$ cat src/rtl/dmem_access_ctrl.sv
// Data-memory access sequencer: decodes BEOp into byte enables / lane data,
// runs the req/ack handshake with a variable-latency memory, and extracts load data.
module dmem_access_ctrl #(
  parameter int unsigned TIMEOUT = 16,
  parameter int unsigned TO_W    = 5
) (
  input  logic        clk,
  input  logic        rst_n,
  input  logic        req_valid,
  input  logic [2:0]  req_op,
  input  logic [31:0] req_addr,
  input  logic [31:0] req_wdata,
  output logic        stall,
  output logic        resp_valid,
  output logic [31:0] ld_data,
  output logic        exc_valid,
  output logic [1:0]  exc_code,
  output logic        mem_req,
  output logic        mem_we,
  output logic [29:0] mem_addr,
  output logic [3:0]  mem_be,
  output logic [31:0] mem_wdata,
  input  logic        mem_ack,
  input  logic [31:0] mem_rdata
);

  typedef enum logic [1:0] {IDLE, REQ, DONE, ERR} state_t;
  typedef enum logic [2:0] {
    OP_SW, OP_SH, OP_SB, OP_LW, OP_LHU, OP_LH, OP_LBU, OP_LB
  } op_t;

  state_t          state;
  op_t             op_in;
  op_t             op_q;
  logic [1:0]      off_q;
  logic [TO_W-1:0] to_cnt;

  logic        is_load;
  logic        misaligned;
  logic [3:0]  be_dec;
  logic [31:0] wdata_dec;
  logic [31:0] shifted;
  logic [31:0] ld_ext;

  assign op_in = op_t'(req_op);

  always_comb begin
    is_load    = (req_op >= 3'd3);
    misaligned = 1'b0;
    be_dec     = 4'b0000;
    wdata_dec  = req_wdata;
    case (op_in)
      OP_SW, OP_LW: begin
        be_dec     = 4'b1111;
        misaligned = (req_addr[1:0] != 2'b00);
      end
      OP_SH, OP_LH, OP_LHU: begin
        be_dec     = req_addr[1] ? 4'b1100 : 4'b0011;
        misaligned = req_addr[0];
        wdata_dec  = {2{req_wdata[15:0]}};
      end
      default: begin
        be_dec    = 4'b0001 << req_addr[1:0];
        wdata_dec = {4{req_wdata[7:0]}};
      end
    endcase
  end

  // Opcode and byte offset are captured at issue so extraction does not depend on the held request.
  always_comb begin
    shifted = mem_rdata >> {off_q, 3'b000};
    case (op_q)
      OP_LHU:  ld_ext = {16'h0000, shifted[15:0]};
      OP_LH:   ld_ext = {{16{shifted[15]}}, shifted[15:0]};
      OP_LBU:  ld_ext = {24'h000000, shifted[7:0]};
      OP_LB:   ld_ext = {{24{shifted[7]}}, shifted[7:0]};
      default: ld_ext = shifted;
    endcase
  end

  always_comb begin
    stall = rst_n & req_valid & ((state == IDLE) | (state == REQ));
  end

  always_ff @(posedge clk or negedge rst_n) begin
    if (!rst_n) begin
      state      <= IDLE;
      op_q       <= OP_SW;
      off_q      <= '0;
      to_cnt     <= '0;
      resp_valid <= 1'b0;
      ld_data    <= '0;
      exc_valid  <= 1'b0;
      exc_code   <= '0;
      mem_req    <= 1'b0;
      mem_we     <= 1'b0;
      mem_addr   <= '0;
      mem_be     <= '0;
      mem_wdata  <= '0;
    end else begin
      resp_valid <= 1'b0;
      exc_valid  <= 1'b0;
      case (state)
        IDLE: begin
          if (req_valid) begin
            op_q  <= op_in;
            off_q <= req_addr[1:0];
            if (misaligned) begin
              state     <= ERR;
              exc_valid <= 1'b1;
              exc_code  <= is_load ? 2'd1 : 2'd2;
            end else begin
              state     <= REQ;
              to_cnt    <= '0;
              mem_req   <= 1'b1;
              mem_we    <= ~is_load;
              mem_addr  <= req_addr[31:2];
              mem_be    <= be_dec;
              mem_wdata <= is_load ? '0 : wdata_dec;
            end
          end
        end
        REQ: begin
          // Ack is tested first so it wins over a timeout landing in the same cycle.
          if (mem_ack) begin
            state      <= DONE;
            mem_req    <= 1'b0;
            resp_valid <= 1'b1;
            if (!mem_we) ld_data <= ld_ext;
          end else if ((TIMEOUT != 0) && (to_cnt == TO_W'(TIMEOUT - 1))) begin
            state     <= ERR;
            mem_req   <= 1'b0;
            exc_valid <= 1'b1;
            exc_code  <= 2'd3;
          end else if (TIMEOUT != 0) begin
            to_cnt <= to_cnt + TO_W'(1);
          end
        end
        DONE:    state <= IDLE;
        ERR:     state <= IDLE;
        default: state <= IDLE;
      endcase
    end
  end

endmodule

$ cat config.mk
export PLATFORM = ihp-sg13g2
export DESIGN_NAME = dmem_access_ctrl
export DESIGN_NICKNAME = d
export VERILOG_FILES = /design/src/rtl/dmem_access_ctrl.sv
export SDC_FILE = /design/constraint.sdc
export NUM_CORES = 1
export LEC_CHECK = 0
export ABC_AREA = 1
export CORE_ASPECT_RATIO = 0.6
export CORE_MARGIN = 22
export CORE_UTILIZATION = 55
export CTS_CLUSTER_SIZE = 8
export DETAILED_ROUTE_END_ITERATION = 8
export DONT_BUFFER_PORTS = 1
export GPL_TIMING_DRIVEN = 0
export MAX_ROUTING_LAYER = Metal4
export PLACE_DENSITY = 0.74
export SYNTH_ARGS = -nofsm -noshare
export SYNTH_HDL_FRONTEND = slang
export SYNTH_SLANG_ARGS = --single-unit
$ cat constraint.sdc
create_clock -name clk -period 1.62 [get_ports clk]
set_clock_uncertainty 0.05 [all_clocks]
set_input_delay 0.162 -clock clk [delete_from_list [all_inputs] [get_ports clk]]
set_output_delay 0.162 -clock clk [all_outputs]
set_load 0.01 [all_outputs]
==> Word-level counts from Yosys, hierarchy flattened <==
Cells that the tools add are included.
{ "word_totals": {"regBits": 116, "input_bits": 103, "word_cells": 89} }
{ "op_classes": {"addsub": 1, "n_lt_le_gt_ge": 1, "n_eq_ne": 19, "shift": 2, "n_mux": 33, "n_bitwise": 6, "reduce_logical": 14} }
{ "op_table": {"columns": ["operator", "n"], "rows": [
  ["32-bit case mux with 4 select lines", 1],
  ["32-bit case mux with 2 select lines", 1],
  ["32-bit two-way mux", 1],
  ["32-bit by 5-bit >> shifter with 32-bit output", 1],
  ["5-bit two-way mux", 4],
  ["3-bit == test, second input constant", 6],
  ["2-bit two-way mux", 8],
  ["1-bit two-way mux", 10],
  ["2-bit != test, second input constant", 5],
  ["5-bit case mux with 2 select lines", 1],
  ["5-bit AND reduction", 2],
  ["4-bit case mux with 2 select lines", 1],
  ["1-bit case mux with 2 select lines", 3],
  ["2-bit case mux with 3 select lines", 1],
  ["3-bit AND reduction", 2],
  ["5-bit by 1-bit adder with 5-bit output, second input constant", 1],
  ["5-bit by 4-bit == test with 1-bit output, second input constant", 1],
  ["2-bit == test, second input constant", 2],
  ["4-bit two-way mux", 1],
  ["2-bit case mux with 2 select lines", 1],
  ["2-bit AND reduction", 2],
  ["4-bit AND reduction", 1],
  ["2-bit nonzero test", 2],
  ["2-bit OR reduction", 2],
  ["13 further kinds", 16]
]} }

==> Logic depth before layout (Yosys ltp) <==
Gate-level depths: netlist (run 1).
{ "depth": {"word_depth": 6, "depth_mapped": 10, "depth_no_buf": 9} }

==> Worst setup path after synthesis (run 1) <==
No wires, ideal clock.
{ "synth_timing": {"kind": "register to register", "start": "register state[0]", "end": "register mem_wdata[10]", "setup_ns": 0.127, "arrival_time_ns": 0.881, "required_time_ns": 1.443, "slack_ns": 0.562, "stages_incl_launch_ff": 10, "n_path_buf": 2, "synth_period_minus_slack_ns": 1.058, "cell_sequence": "dfrbpq_1 > nor2_2 > nand2_1 > inv_1 > nand3_1 > buf_8 > nor2_2 > inv_2 > buf_8 > o21ai_1"} }
{ "synth_between": {"elab_chain_cells": 2} }
{ "synth_lines": {"columns": ["element", "line_no", "source"], "rows": [
  ["start: declaration", "32", "state_t state;"],
  ["start signal: assignment", "87", "state <= IDLE;"],
  ["start signal: assignment", "109", "state <= ERR;"],
  ["start signal: assignment", "113", "state <= REQ;"],
  ["2-bit logical NOT", "103", "case (state)"],
  ["3-bit AND reduction (no line)", null, null],
  ["end signal: assignment", "119", "mem_wdata <= is_load ? '0 : wdata_dec;"],
  ["end: declaration", "22", "output logic [31:0] mem_wdata,"]
]} }
No other way between the ends.
A chain may end at the register's enable or synchronous reset.

==> Worst setup path after layout (run 1) <==
{ "layout_timing": {"start": "input port req_op[1]", "end": "register mem_addr[7]"} }
{ "layout_between": {"elab_chain_cells": 5, "elab_cells_between_ends": 10, "classes_between": "4 x eq/ne; 1 x mux; 1 x bitwise; 4 x reduce/logical"} }
{ "layout_lines": {"columns": ["element", "line_no", "source"], "rows": [
  ["start: declaration", "10", "input logic [2:0] req_op,"],
  ["3-bit by 1-bit == test with 1-bit output, or another cell as far along", "52", "case (op_in)"],
  ["3-bit OR reduction / 2-bit OR reduction (equally long branches)", "52", null],
  ["1-bit case mux with 2 select lines (*)", "52", null],
  ["1-bit inverter (no line) (*)", null, null],
  ["3-bit AND reduction (no line) (*)", null, null],
  ["end signal: assignment", "117", "mem_addr <= req_addr[31:2];"],
  ["end: declaration", "20", "output logic [29:0] mem_addr,"]
]} }
Every way passes the cells marked *; elsewhere a longest branch is shown, timed or not.

==> results of run 1 <==
## cell usage after synthesis, drive strengths merged
library cell / number / area [um^2]
nand2: 133 / 1002
dfrbpq: 116 / 5683
o21ai: 101 / 916.3
nor2: 89 / 667.7
inv: 67 / 382.8
a21oi: 51 / 462.7
buf: 35 / 468.1
mux2: 31 / 562.5
nand3: 12 / 108.9
a22oi: 8 / 86.79
nand2b: 7 / 63.50
nor2b: 5 / 52.62
and2: 4 / 36.29
nor3: 2 / 18.14
and3: 1 / 12.70
nand4: 1 / 10.89
## timing repair
item | CTS | global route
pin swaps | 0 | 1
endpoints found under the hold margin | 142 | 51
setup endpoints to repair | 28 | 71
hold buffers | 68 | 2
resized for setup | 3 | 8
setup buffers | 0 | 3
## worst register-to-register path: cells and delay by family (launching register included)
kind	cells	stage delay, ps
flops	1	180
simple gates	3	320
buf+inv	6	700
compound gates	1	140
## power by group
group / internal (mW) / switching [mW]
Clock: 2.94 / 1.18
Combinational: 1.12 / 1.46
Sequential: 5.72 / 0.981
## logic make-up after synthesis
logic type	count (synthesis)	share of synthesized area [%]
mux	31	5.339
flops	116	53.95
buf+inv	102	8.078
compound gates	160	13.91
simple gates	254	18.72
## state kept, by name, summed over array words and instances (netlist names)
| signal | flops |
|---|---|
| exc_code | 2 |
| exc_valid | 1 |
| ld_data | 32 |
| mem_addr | 30 |
| mem_be | 4 |
| mem_req | 1 |
| mem_wdata | 32 |
| mem_we | 1 |
| off_q | 2 |
| op_q | 3 |
| resp_valid | 1 |
| state | 2 |
| to_cnt | 5 |
## worst max-delay path by stage
stage	from	end	slack, ps	cells past startpoint
final	req_op[1]	mem_addr[7]$_DFFE_PN0P_	60	10
after global routing	req_op[1]	mem_addr[28]$_DFFE_PN0P_	7	10
after CTS	state[0]$_DFFE_PN0P_	mem_wdata[1]$_DFFE_PN0P_	10	11
after detailed placement	req_op[2]	mem_wdata[27]$_DFFE_PN0P_	-330	13
after global placement	off_q[0]$_DFFE_PN0P_	ld_data[27]$_DFFE_PN0P_	390	9
after floorplan	state[0]$_DFFE_PN0P_	mem_wdata[10]$_DFFE_PN0P_	560	9
## cell type report
type	instances	area [um^2]	share of cell area (%)
clock buffers	49	1504	11.05
inverters	67	384.7	2.826
flip-flops and latches	116	5683	41.74
multi-input cells	445	4004	29.41
plain buffers	35	468.1	3.439
clock inverters	12	65.32	0.4798
repair buffers	109	1504	11.05
## per-stage QoR
stage	area, um^2	setup WS [ps]	setup TNS [ps]	instances	power [mW]
after CTS	13480	12.71	0	828	13.25
after floorplan	10530	562.4	0	663	8.071
after detailed placement	10800	-328.7	-12200	699	9.012
after global placement	10530	387.2	0	663	8.771
final	13610	63.70	0	833	13.40
after global routing	13610	6.752	0	833	13.98
## routing by layer
layer,track usage [%],part of all wire [%],wire (um),up-vias
Metal1,-,-,-,2580
Metal4,0.5429,4.6,1336,0
Metal2,26.72,49,14220,2544
Metal3,18.13,46,13300,226
Metal5,-,0,0,-
==> summary.md, run 1 <==
| Metric | Value |
|---|---|
| Initial cell density of the core | `55.74%` |
| RSZ-0062 raised after global routing | `false` |
| Antenna violations before repair | `0` |
| First-pass DRT Iterations | `4` |
| Post-route ant nets | `0` |
| CTS tree | `built` |
| Fin. Hold Viols | `0` |
| Die H | `approximately 150 um` |
| Sequential area share after synthesis | `roughly 54%` |
| Ant diodes | `0` |
| Largest stage delay on the critical path | `around 360 ps` |
| Syn Nets | `766` |
| Most frequent cells in the layout | `122 x nand2_1, 116 x dfrbpq_1, 101 x o21ai_1` |
| Quantity of I/O buffers inserted on ports | `0` |
| Max-slew headroom | `approximately nine tenths` |
| H-Tree Depth | `5` |
| Hold Path Cell Cnt | `4` |
| Residual DRC | `0` |
| Via/cell ratio | `~6.4` |
| Synth Instances | `between 600 and 700` |
| FF-to-FF Start | `state[1]$_DFFE_PN0P_` |
| Highest-delay cell along the critical path | `dlygate4sd3_1` |
| Max-fanout violation count | `3` |
| Share of layout cells above drive strength 1 | `about an eighth` |
| Setup slack, reg-to-reg | `about 90 ps` |
| IO Pins | `208` |
| Power Dens Cells | `984.5 nW/um^2` |
| Tapcells | `0` |
| Core box area | `~19000 um^2` |
| Period minus WS final | `approximately 1600 ps` |
| Worst Max-Slew Pin Slew | `about 240 ps` |
| Endpoints failing setup | `0` |
| Worst-path cell chain | `dlygate4sd3_1 > inv_1 > a21oi_1 > nand3_1 > nand3_1 > buf_8 > buf_4 > buf_4 > buf_1 > mux2_1` |
| Vias in the first global route | `5447` |
| Hold Startpoint | `req_wdata[13]` |
| Clk sinks | `about 120` |
| Ys Warns | `1` |
| Crit path buf inv count | `6` |
| Via count | `approximately 5400` |
| Max Fanout on Critical Path | `8` |
| Req. time, crit path | `roughly 1800 ps` |
| WL/cell | `34.64 um` |
| DP HPWL | `a little over 20000 um` |
| Total Wirelength | `roughly 29000 um` |
| Count of cell types in the netlist | `24` |
| Tcrit/Tclk final | `a little over nine tenths` |
| CP endpoint kind | `flip-flop` |
| RD Place Congestion | `approximately 0.74` |
| Synth Cell Area | `roughly 11000 um^2` |
| Core Util, Final | `between 70 and 80%` |
| First-pass GRT wire length | `42270 um` |
| Hold crit path type | `primary input to flip-flop` |
| Root Driver | `buf_8` |
| Area Overhead vs Synth | `29.23%` |
| NumNets Final | `approximately 930` |
| Leakage | `around 460 nW` |
| GRT overflow | `0` |
| CP Class | `primary input to flip-flop` |
| Max Buffers Root-to-Sink | `3` |
| Num CTS Buffers | `49` |
| DIE WIDTH | `222.7 um` |
| Die ar. | `around 34000 um^2` |
| Global-route usage over all layers | `around 15%` |
| R2R Path End | `ld_data[6]$_DFFE_PN0P_` |
| Hold EP | `mem_wdata[29]$_DFFE_PN0P_` |
| Peak supply drop | `slightly below 30000 uV` |
| Worst r2r path cells | `10` |
| Largest net degree at the start of global routing | `approximately 120` |
| Syn Area/Cell | `between 15 and 20 um^2` |
| CP arrival | `1750 ps` |
| Worst hold margin | `around 13 ps` |
| Status | `finished with violations` |
| Worst-skew pair later-pin latency | `360 ps` |
| Drt first-iter violations | `between 300 and 400` |
| Most common cell after layout, fill and taps aside | `nand2_1` |
| CP startpoint kind | `primary input` |
| Max cap viols | `0` |
| Clock slew at reported path FFs | `20 ps` |
| Max Clock Freq | `around 640 MHz` |
| Count of final max-slew check failures | `0` |
| CP top delay family | `buffers and inverters` |
| Violated checks | `max-fanout violations` |
| Layout filler cell count | `between 700 and 800` |
| Row count | `28` |
| Yosys reg bits | `roughly 120` |
No activity file was read; power rests on OpenSTA's default activity.
==> inputs of run 2 (changes only) <==
--- a/config.mk
+++ b/config.mk
@@ -12,7 +12,7 @@
 export CTS_CLUSTER_SIZE = 8
 export DETAILED_ROUTE_END_ITERATION = 8
 export DONT_BUFFER_PORTS = 1
-export GPL_TIMING_DRIVEN = 0
+export GPL_TIMING_DRIVEN = 1
 export MAX_ROUTING_LAYER = Metal4
 export PLACE_DENSITY = 0.74
 export SYNTH_ARGS = -nofsm -noshare
==> run 2 against run 1 <==
Non-clock buffer count down 14. First-iteration DRC count fell by 19%. Worst setup slack better by 27 ps. Flip-flop and latch count unchanged. Maximum frequency is 1.8% higher. The run ends with negative hold slack, max-fanout violations unresolved. Critical path depth is 1 higher.
==> summary.md, run 2 (synthesis results as in run 1) <==
| Metric | Value |
|---|---|
| Core box area | `18900 um^2 (unchanged)` |
| Period minus WS final | `1529 ps (was 1556 ps)` |
| Most common cell after layout, fill and taps aside | `nand2_1 (unchanged)` |
| CP endpoint kind | `flip-flop (unchanged)` |
| WL/cell | `33.37 um (was 34.64 um)` |
| Biggest regs | `ld_data: 32 flops, mem_wdata: 32 flops, mem_addr: 30 flops (unchanged)` |
| Global-route usage over all layers | `14.46% (was 15.36%)` |
| Tcrit/Tclk final | `94.40% (was 96.07%)` |
| CP Depth | `11 (was 10)` |
| Ant diodes | `0 (unchanged)` |
| IO Pins | `208 (unchanged)` |
| Via count | `5130 (was 5350)` |
| Max-slew headroom | `83.33% (was 90.29%)` |
| Clock slew at reported path FFs | `20 ps (about the same)` |
| First-pass DRT Iterations | `4 (unchanged)` |
| Power Dens Cells | `982.3 nW/um^2 (was 984.5 nW/um^2)` |
| Max Clock Freq | `653.9 MHz (was 642.6 MHz)` |
| Worst Max-Slew Pin Slew | `417.9 ps (was 243.5 ps)` |
| Crit path top cell by count | `buf_8` |
| Largest net degree at the start of global routing | `118 (unchanged)` |
| Storage cell area | `5683 um^2 (unchanged)` |
| Endpoints failing setup | `0 (unchanged)` |
| Final setup TNS | `0 ps (unchanged)` |
| Tapcells | `0 (unchanged)` |
| Placed Area | `10510 um^2 (was 10800 um^2)` |
| Clk sinks | `116 (unchanged)` |
| Most frequent cells in the layout | `123 x nand2_1, 116 x dfrbpq_1, 101 x o21ai_1 (was 122 x nand2_1, 116 x dfrbpq_1, 101 x o21ai_1)` |
| Max cap viols | `0 (unchanged)` |
| Num CTS Buffers | `49 (unchanged)` |
| R2R Path End | `mem_wdata[2]$_DFFE_PN0P_ (was ld_data[6]$_DFFE_PN0P_)` |
| Final Non-Filler Cells | `819 (was 833)` |
| Leakage | `470.1 nW (was 461.6 nW)` |
| Peak supply drop | `9141 uV (was 29410 uV)` |
| Fin. Hold Viols | `1 (was 0)` |
| Post-CTS sizing | `0 (was 3)` |
| Post-route ant nets | `0 (unchanged)` |
| Worst hold margin | `-1.480 ps (was 13.06 ps)` |
| Sw Share | `26.44% (was 27.02%)` |
| Share of layout cells above drive strength 1 | `9.768% (was 13.09%)` |
| RD Place Congestion | `0.7388 (was 0.7419)` |
| Max-fanout violation count | `4 (was 3)` |
| Die ar. | `33670 um^2 (unchanged)` |
| Worst-path cell chain | `dlygate4sd3_1 > inv_1 > nand2_2 > nand3_1 > nand3_1 > buf_1 > buf_8 > buf_8 > buf_8 > buf_2 > mux2_1 (was dlygate4sd3_1 > inv_1 > a21oi_1 > nand3_1 > nand3_1 > buf_8 > buf_4 > buf_4 > buf_1 > mux2_1)` |
| CP Class | `primary input to flip-flop (unchanged)` |
| CTS tree | `built (unchanged)` |
| Power consumption | `13.13 mW (was 13.40 mW)` |
| Worst-skew pair later-pin latency | `360 ps (about the same)` |
| Area of the multi-input gates | `4001 um^2 (was 4004 um^2)` |
| Violated checks | `negative hold slack, max-fanout violations (was max-fanout violations)` |
| GRT overflow | `0 (unchanged)` |
| Quantity of I/O buffers inserted on ports | `0 (unchanged)` |
| Fin area | `13370 um^2 (was 13610 um^2)` |
| Hold crit path type | `primary input to async pin (was primary input to flip-flop)` |
| First-pass GRT wire length | `39740 um (was 42270 um)` |
| Switching power total | `3.472 mW (was 3.621 mW)` |
| Via/cell ratio | `6.264 (was 6.423)` |
| Initial cell density of the core | `55.74% (unchanged)` |
| Status | `finished with violations (unchanged)` |
| CP arrival | `1720 ps (was 1750 ps)` |
| Logic pwr share | `17.9% (was 19.2%)` |
| Drt first-iter violations | `301 (was 373)` |
| Internal Power | `9.661 mW (was 9.780 mW)` |
| Reg power frac | `51.0% (was 50.0%)` |
| Highest-delay cell along the critical path | `dlygate4sd3_1 (unchanged)` |
| NumNets Final | `912 (was 926)` |
| Residual DRC | `0 (unchanged)` |
| Max Fanout on Critical Path | `8 (unchanged)` |
| Root Driver | `buf_8 (unchanged)` |
| DIE WIDTH | `222.7 um (unchanged)` |
| Die H | `151.2 um (unchanged)` |
| CP startpoint kind | `primary input (unchanged)` |
| Row count | `28 (unchanged)` |
| Clock Power Share | `31.1% (was 30.8%)` |
| Crit path buf inv count | `7 (was 6)` |
| Layout filler cell count | `809 (was 787)` |
| Antenna violations before repair | `0 (unchanged)` |
| Area Overhead vs Synth | `26.92% (was 29.23%)` |
| Count of final max-slew check failures | `0 (unchanged)` |
| Req. time, crit path | `1810 ps (about the same)` |
| Cell Count Post-Placement | `682 (was 699)` |
| Largest stage delay on the critical path | `400 ps (was 360 ps)` |
| Vias in the first global route | `5192 (was 5447)` |
| H-Tree Depth | `5 (unchanged)` |
| Worst r2r path cells | `9 (was 10)` |
| CP top delay family | `buffers and inverters (unchanged)` |
| Setup slack, reg-to-reg | `200 ps (was 90 ps)` |
| DP HPWL | `19300 um (was 20120 um)` |
| FF-to-FF Start | `state[0]$_DFFE_PN0P_ (was state[1]$_DFFE_PN0P_)` |
| Max Buffers Root-to-Sink | `3 (unchanged)` |
| Total Wirelength | `27330 um (was 28860 um)` |
run 2: cell count changes in the layout (fill, tap and decap cells not counted), moves of 5 or more:
cell	previous run	this run
buf_4	11	0
buf_8	41	36
dlygate4sd3_1	68	73
buf_2	13	2
buf_1	42	50
run 2: power by group through the flow:
stage | Clock [mW] | Combinational [mW] | Sequential, mW
2_1_floorplan | 0 | 1.73 | 6.34
3_3_place_gp | 0 | 2.00 | 6.74
3_5_place_dp | 0 | 2.10 | 6.75
4_1_cts | 4.10 | 2.24 | 6.74
5_1_grt | 4.26 | 2.61 | 6.83
6_report | 4.09 | 2.35 | 6.69
run 2: worst max-delay path by stage:
stage	startpoint	end	slack, ps
after floorplan	state[0]$_DFFE_PN0P_	mem_wdata[10]$_DFFE_PN0P_	560
after global placement	req_op[1]	mem_wdata[5]$_DFFE_PN0P_	250
after detailed placement	req_op[1]	mem_wdata[4]$_DFFE_PN0P_	180
after CTS	req_addr[1]	mem_wdata[4]$_DFFE_PN0P_	100
after global routing	req_addr[1]	mem_wdata[2]$_DFFE_PN0P_	-1
final	req_addr[1]	mem_addr[5]$_DFFE_PN0P_	90
run 2: final cells by class:
cell class,count,area share (%)
clock buffers,49,11.25
repair buffers,130,12.97
clock inverters,12,0.4885
inverters,67,2.863
multi-input cells,445,29.92
flip-flops and latches,116,42.50
run 2: stage by stage:
stage	worst slack, ps	util (%)	hold WS [ps]
after global routing	-1.234	70.75	8.115
after global placement	250.2	55.62	228.4
after floorplan	562.4	-	209.0
final	90.72	70.75	-1.480
after detailed placement	178.5	55.62	235.8
after CTS	104.1	70.06	-99.60
run 2: routing by layer:
layer | track usage (%) | vias up | routed length (um)
Metal5 | - | - | 0
Metal4 | 0.1810 | 0 | 1000
Metal3 | 17.37 | 175 | 12720
Metal2 | 25.09 | 2406 | 13610
Metal1 | - | 2549 | -
run 2: what timing repair did:
action,4_1_cts,5_1_grt
setup buffers,0,1
endpoints found under the hold margin,148,55
hold buffers,71,4
setup endpoints to repair,0,4
==> inputs of run 3 (changes only) <==
--- a/config.mk
+++ b/config.mk
@@ -6,15 +6,16 @@
 export NUM_CORES = 1
 export LEC_CHECK = 0
 export ABC_AREA = 1
+export ABC_CLOCK_PERIOD_IN_PS = 1620
 export CORE_ASPECT_RATIO = 0.6
 export CORE_MARGIN = 22
-export CORE_UTILIZATION = 55
+export CORE_UTILIZATION = 67
 export CTS_CLUSTER_SIZE = 8
 export DETAILED_ROUTE_END_ITERATION = 8
 export DONT_BUFFER_PORTS = 1
 export GPL_TIMING_DRIVEN = 1
 export MAX_ROUTING_LAYER = Metal4
-export PLACE_DENSITY = 0.74
+export PLACE_DENSITY = 0.87
 export SYNTH_ARGS = -nofsm -noshare
 export SYNTH_HDL_FRONTEND = slang
 export SYNTH_SLANG_ARGS = --single-unit
==> run 3 against run 2 <==
The flow finishes with violations (max-fanout violations, negative setup slack). Hold slack better by 20 ps. Power is 2.3% higher. Clock-buffer cell count stayed put. Largest cell class unchanged. Largest power group unchanged.
==> summary.md, run 3 (synthesis results as in run 1) <==
| Metric | Value |
|---|---|
| Fin area | `13380 um^2 (was 13370 um^2)` |
| Die H | `141.1 um (was 151.2 um)` |
| DIE WIDTH | `205.9 um (was 222.7 um)` |
| Max Fanout on Critical Path | `8 (unchanged)` |
| Crit path buf inv count | `6 (was 7)` |
| Die ar. | `29050 um^2 (was 33670 um^2)` |
| DP HPWL | `19260 um (was 19300 um)` |
| Quantity of I/O buffers inserted on ports | `0 (unchanged)` |
| DR WL Metal3 | `13900 um (was 12720 um)` |
| CTS tree | `built (unchanged)` |
| Largest stage delay on the critical path | `370 ps (was 400 ps)` |
| DR WL Metal4 | `2170 um (was 1000 um)` |
| Max cap viols | `0 (unchanged)` |
| Period minus WS final | `1708 ps (was 1529 ps)` |
| Vias in the first global route | `5484 (was 5192)` |
| Most frequent cells in the layout | `123 x nand2_1, 116 x dfrbpq_1, 101 x o21ai_1 (unchanged)` |
| Worst-skew pair later-pin latency | `360 ps (about the same)` |
| Residual DRC | `0 (unchanged)` |
| Violated checks | `max-fanout violations, negative setup slack (was negative hold slack, max-fanout violations)` |
| Final WS setup | `-87.70 ps (was 90.72 ps)` |
| Setup slack, reg-to-reg | `90 ps (was 200 ps)` |
| Power consumption | `13.43 mW (was 13.13 mW)` |
| R2R Path End | `mem_wdata[6]$_DFFE_PN0P_ (was mem_wdata[2]$_DFFE_PN0P_)` |
| Post-route ant nets | `0 (unchanged)` |
| Core box area | `15290 um^2 (was 18900 um^2)` |
| CP top delay family | `buffers and inverters (unchanged)` |
| Highest-delay cell along the critical path | `dlygate4sd3_1 (unchanged)` |
| Antenna violations before repair | `0 (unchanged)` |
| Power Dens Cells | `1004 nW/um^2 (was 982.3 nW/um^2)` |
| Share of layout cells above drive strength 1 | `10.06% (was 9.768%)` |
| Tapcells | `0 (unchanged)` |
| Global-route usage over all layers | `18.63% (was 14.46%)` |
| Largest net degree at the start of global routing | `118 (unchanged)` |
| Max Clock Freq | `585.6 MHz (was 653.9 MHz)` |
| Tcrit/Tclk final | `105.4% (was 94.40%)` |
| IO Pins | `208 (unchanged)` |
| CP arrival | `1880 ps (was 1720 ps)` |
| H-Tree Depth | `5 (unchanged)` |
| Length of routed wiring on Metal2 | `14520 um (was 13610 um)` |
| WL/cell | `37.54 um (was 33.37 um)` |
| Status | `finished with violations (unchanged)` |
| Count of final max-slew check failures | `0 (unchanged)` |
| Root Driver | `buf_8 (unchanged)` |
| RD Place Congestion | `0.7418 (was 0.7388)` |
| CP endpoint kind | `flip-flop (unchanged)` |
| Worst r2r path cells | `10 (was 9)` |
| Worst-path cell chain | `dlygate4sd3_1 > inv_1 > a21oi_1 > nand3_1 > nand3_1 > buf_8 > buf_1 > buf_1 > buf_1 > nand2_1 > o21ai_1 (was dlygate4sd3_1 > inv_1 > nand2_2 > nand3_1 > nand3_1 > buf_1 > buf_8 > buf_8 > buf_8 > buf_2 > mux2_1)` |
| Placed Area | `10510 um^2 (about the same)` |
| Max-fanout violation count | `3 (was 4)` |
| Via/cell ratio | `6.809 (was 6.264)` |
| FF-to-FF Start | `state[0]$_DFFE_PN0P_ (unchanged)` |
| Area Overhead vs Synth | `26.99% (was 26.92%)` |
| First-pass GRT wire length | `42960 um (was 39740 um)` |
| Ant diodes | `0 (unchanged)` |
| Final setup TNS | `-496.2 ps (was 0 ps)` |
| Via count | `5549 (was 5130)` |
| Clk sinks | `116 (unchanged)` |
| Initial cell density of the core | `68.91% (was 55.74%)` |
| First-pass DRT Iterations | `5 (was 4)` |
| Num CTS Buffers | `49 (unchanged)` |
| NumNets Final | `908 (was 912)` |
| Crit path top cell by count | `buf_1 (was buf_8)` |
| Total Wirelength | `30590 um (was 27330 um)` |
| Drt first-iter violations | `527 (was 301)` |
| Endpoints failing setup | `13 (was 0)` |
| Biggest regs | `ld_data: 32 flops, mem_wdata: 32 flops, mem_addr: 30 flops (unchanged)` |
| Max-slew headroom | `86.56% (was 83.33%)` |
| Max Buffers Root-to-Sink | `3 (unchanged)` |
| Most common cell after layout, fill and taps aside | `nand2_1 (unchanged)` |
| Clock slew at reported path FFs | `30 ps (was 20 ps)` |
| Hold crit path type | `primary input to async pin (unchanged)` |
| Worst Max-Slew Pin Slew | `336.9 ps (was 417.9 ps)` |
| CP Class | `primary input to flip-flop (unchanged)` |
| Req. time, crit path | `1790 ps (was 1810 ps)` |
| GRT overflow | `0 (unchanged)` |
| Row count | `25 (was 28)` |
| Peak supply drop | `12290 uV (was 9141 uV)` |
| Fin. Hold Viols | `0 (was 1)` |
| CP startpoint kind | `primary input (unchanged)` |
| Leakage | `259.8 nW (was 470.1 nW)` |
-- run 3: cell types whose count changed in the layout (fill, tap and decap cells not counted) --
| cell | change |
|---|---|
| dlygate4sd3_1 | -1 |
| inv_1 | -1 |
| inv_2 | +1 |
| buf_1 | -4 |
| buf_4 | +1 |
| buf_2 | -1 |
| buf_16 | +1 |
-- run 3: timing repair --
action	in CTS	in global routing
hold buffers	72	2
setup buffers	0	1
endpoints found under the setup margin	0	15
endpoints found under the hold margin	191	42
gates resized for setup	0	2
-- run 3: layout make-up --
class,instances,area [um^2]
timing repair buffer,126,1740
fill,449,1909
multi-input combinational,445,4001
clock buffer,49,1504
inverter,67,384.7
sequential,116,5683
clock inverter,12,65.32
-- run 3: where the power goes --
group | total [mW] | internal [mW] | switching [mW]
combinational | 2.50 | 1.02 | 1.48
clock | 4.18 | 2.94 | 1.23
sequential | 6.75 | 5.72 | 1.04
-- run 3: worst max path at each step --
stage / from / to / slack (ps) / cells after the start
after floorplan: state[0]$_DFFE_PN0P_ / mem_wdata[10]$_DFFE_PN0P_ / 560 / 9
after CTS: req_op[0] / mem_be[1]$_DFFE_PN0P_ / 70 / 11
final: req_op[1] / mem_wdata[6]$_DFFE_PN0P_ / -90 / 11
after detailed placement: state[0]$_DFFE_PN0P_ / mem_wdata[3]$_DFFE_PN0P_ / 160 / 8
after global placement: state[0]$_DFFE_PN0P_ / mem_addr[3]$_DFFE_PN0P_ / 240 / 9
after global routing: req_op[1] / mem_wdata[6]$_DFFE_PN0P_ / -120 / 11
-- run 3: routing by layer --
metal,part of all wire (%),vias to the layer above,track usage [%]
Metal4,7.1,0,0.9179
Metal2,47,2686,32.19
Metal5,0,-,-
Metal1,-,2532,-
Metal3,45,331,21.81
-- run 3: through the flow --
stage | instances | worst slack, ps | hold slack, ps | util, %
6_report | 815 | -87.70 | 18.96 | 87.51
5_1_grt | 815 | -121.2 | 20.93 | 87.51
4_1_cts | 812 | 66.69 | -110.2 | 86.74
3_5_place_dp | 679 | 156.3 | 233.5 | 68.78
3_3_place_gp | 679 | 235.8 | 229.7 | 68.78
2_1_floorplan | 663 | 562.4 | 209.0 | -
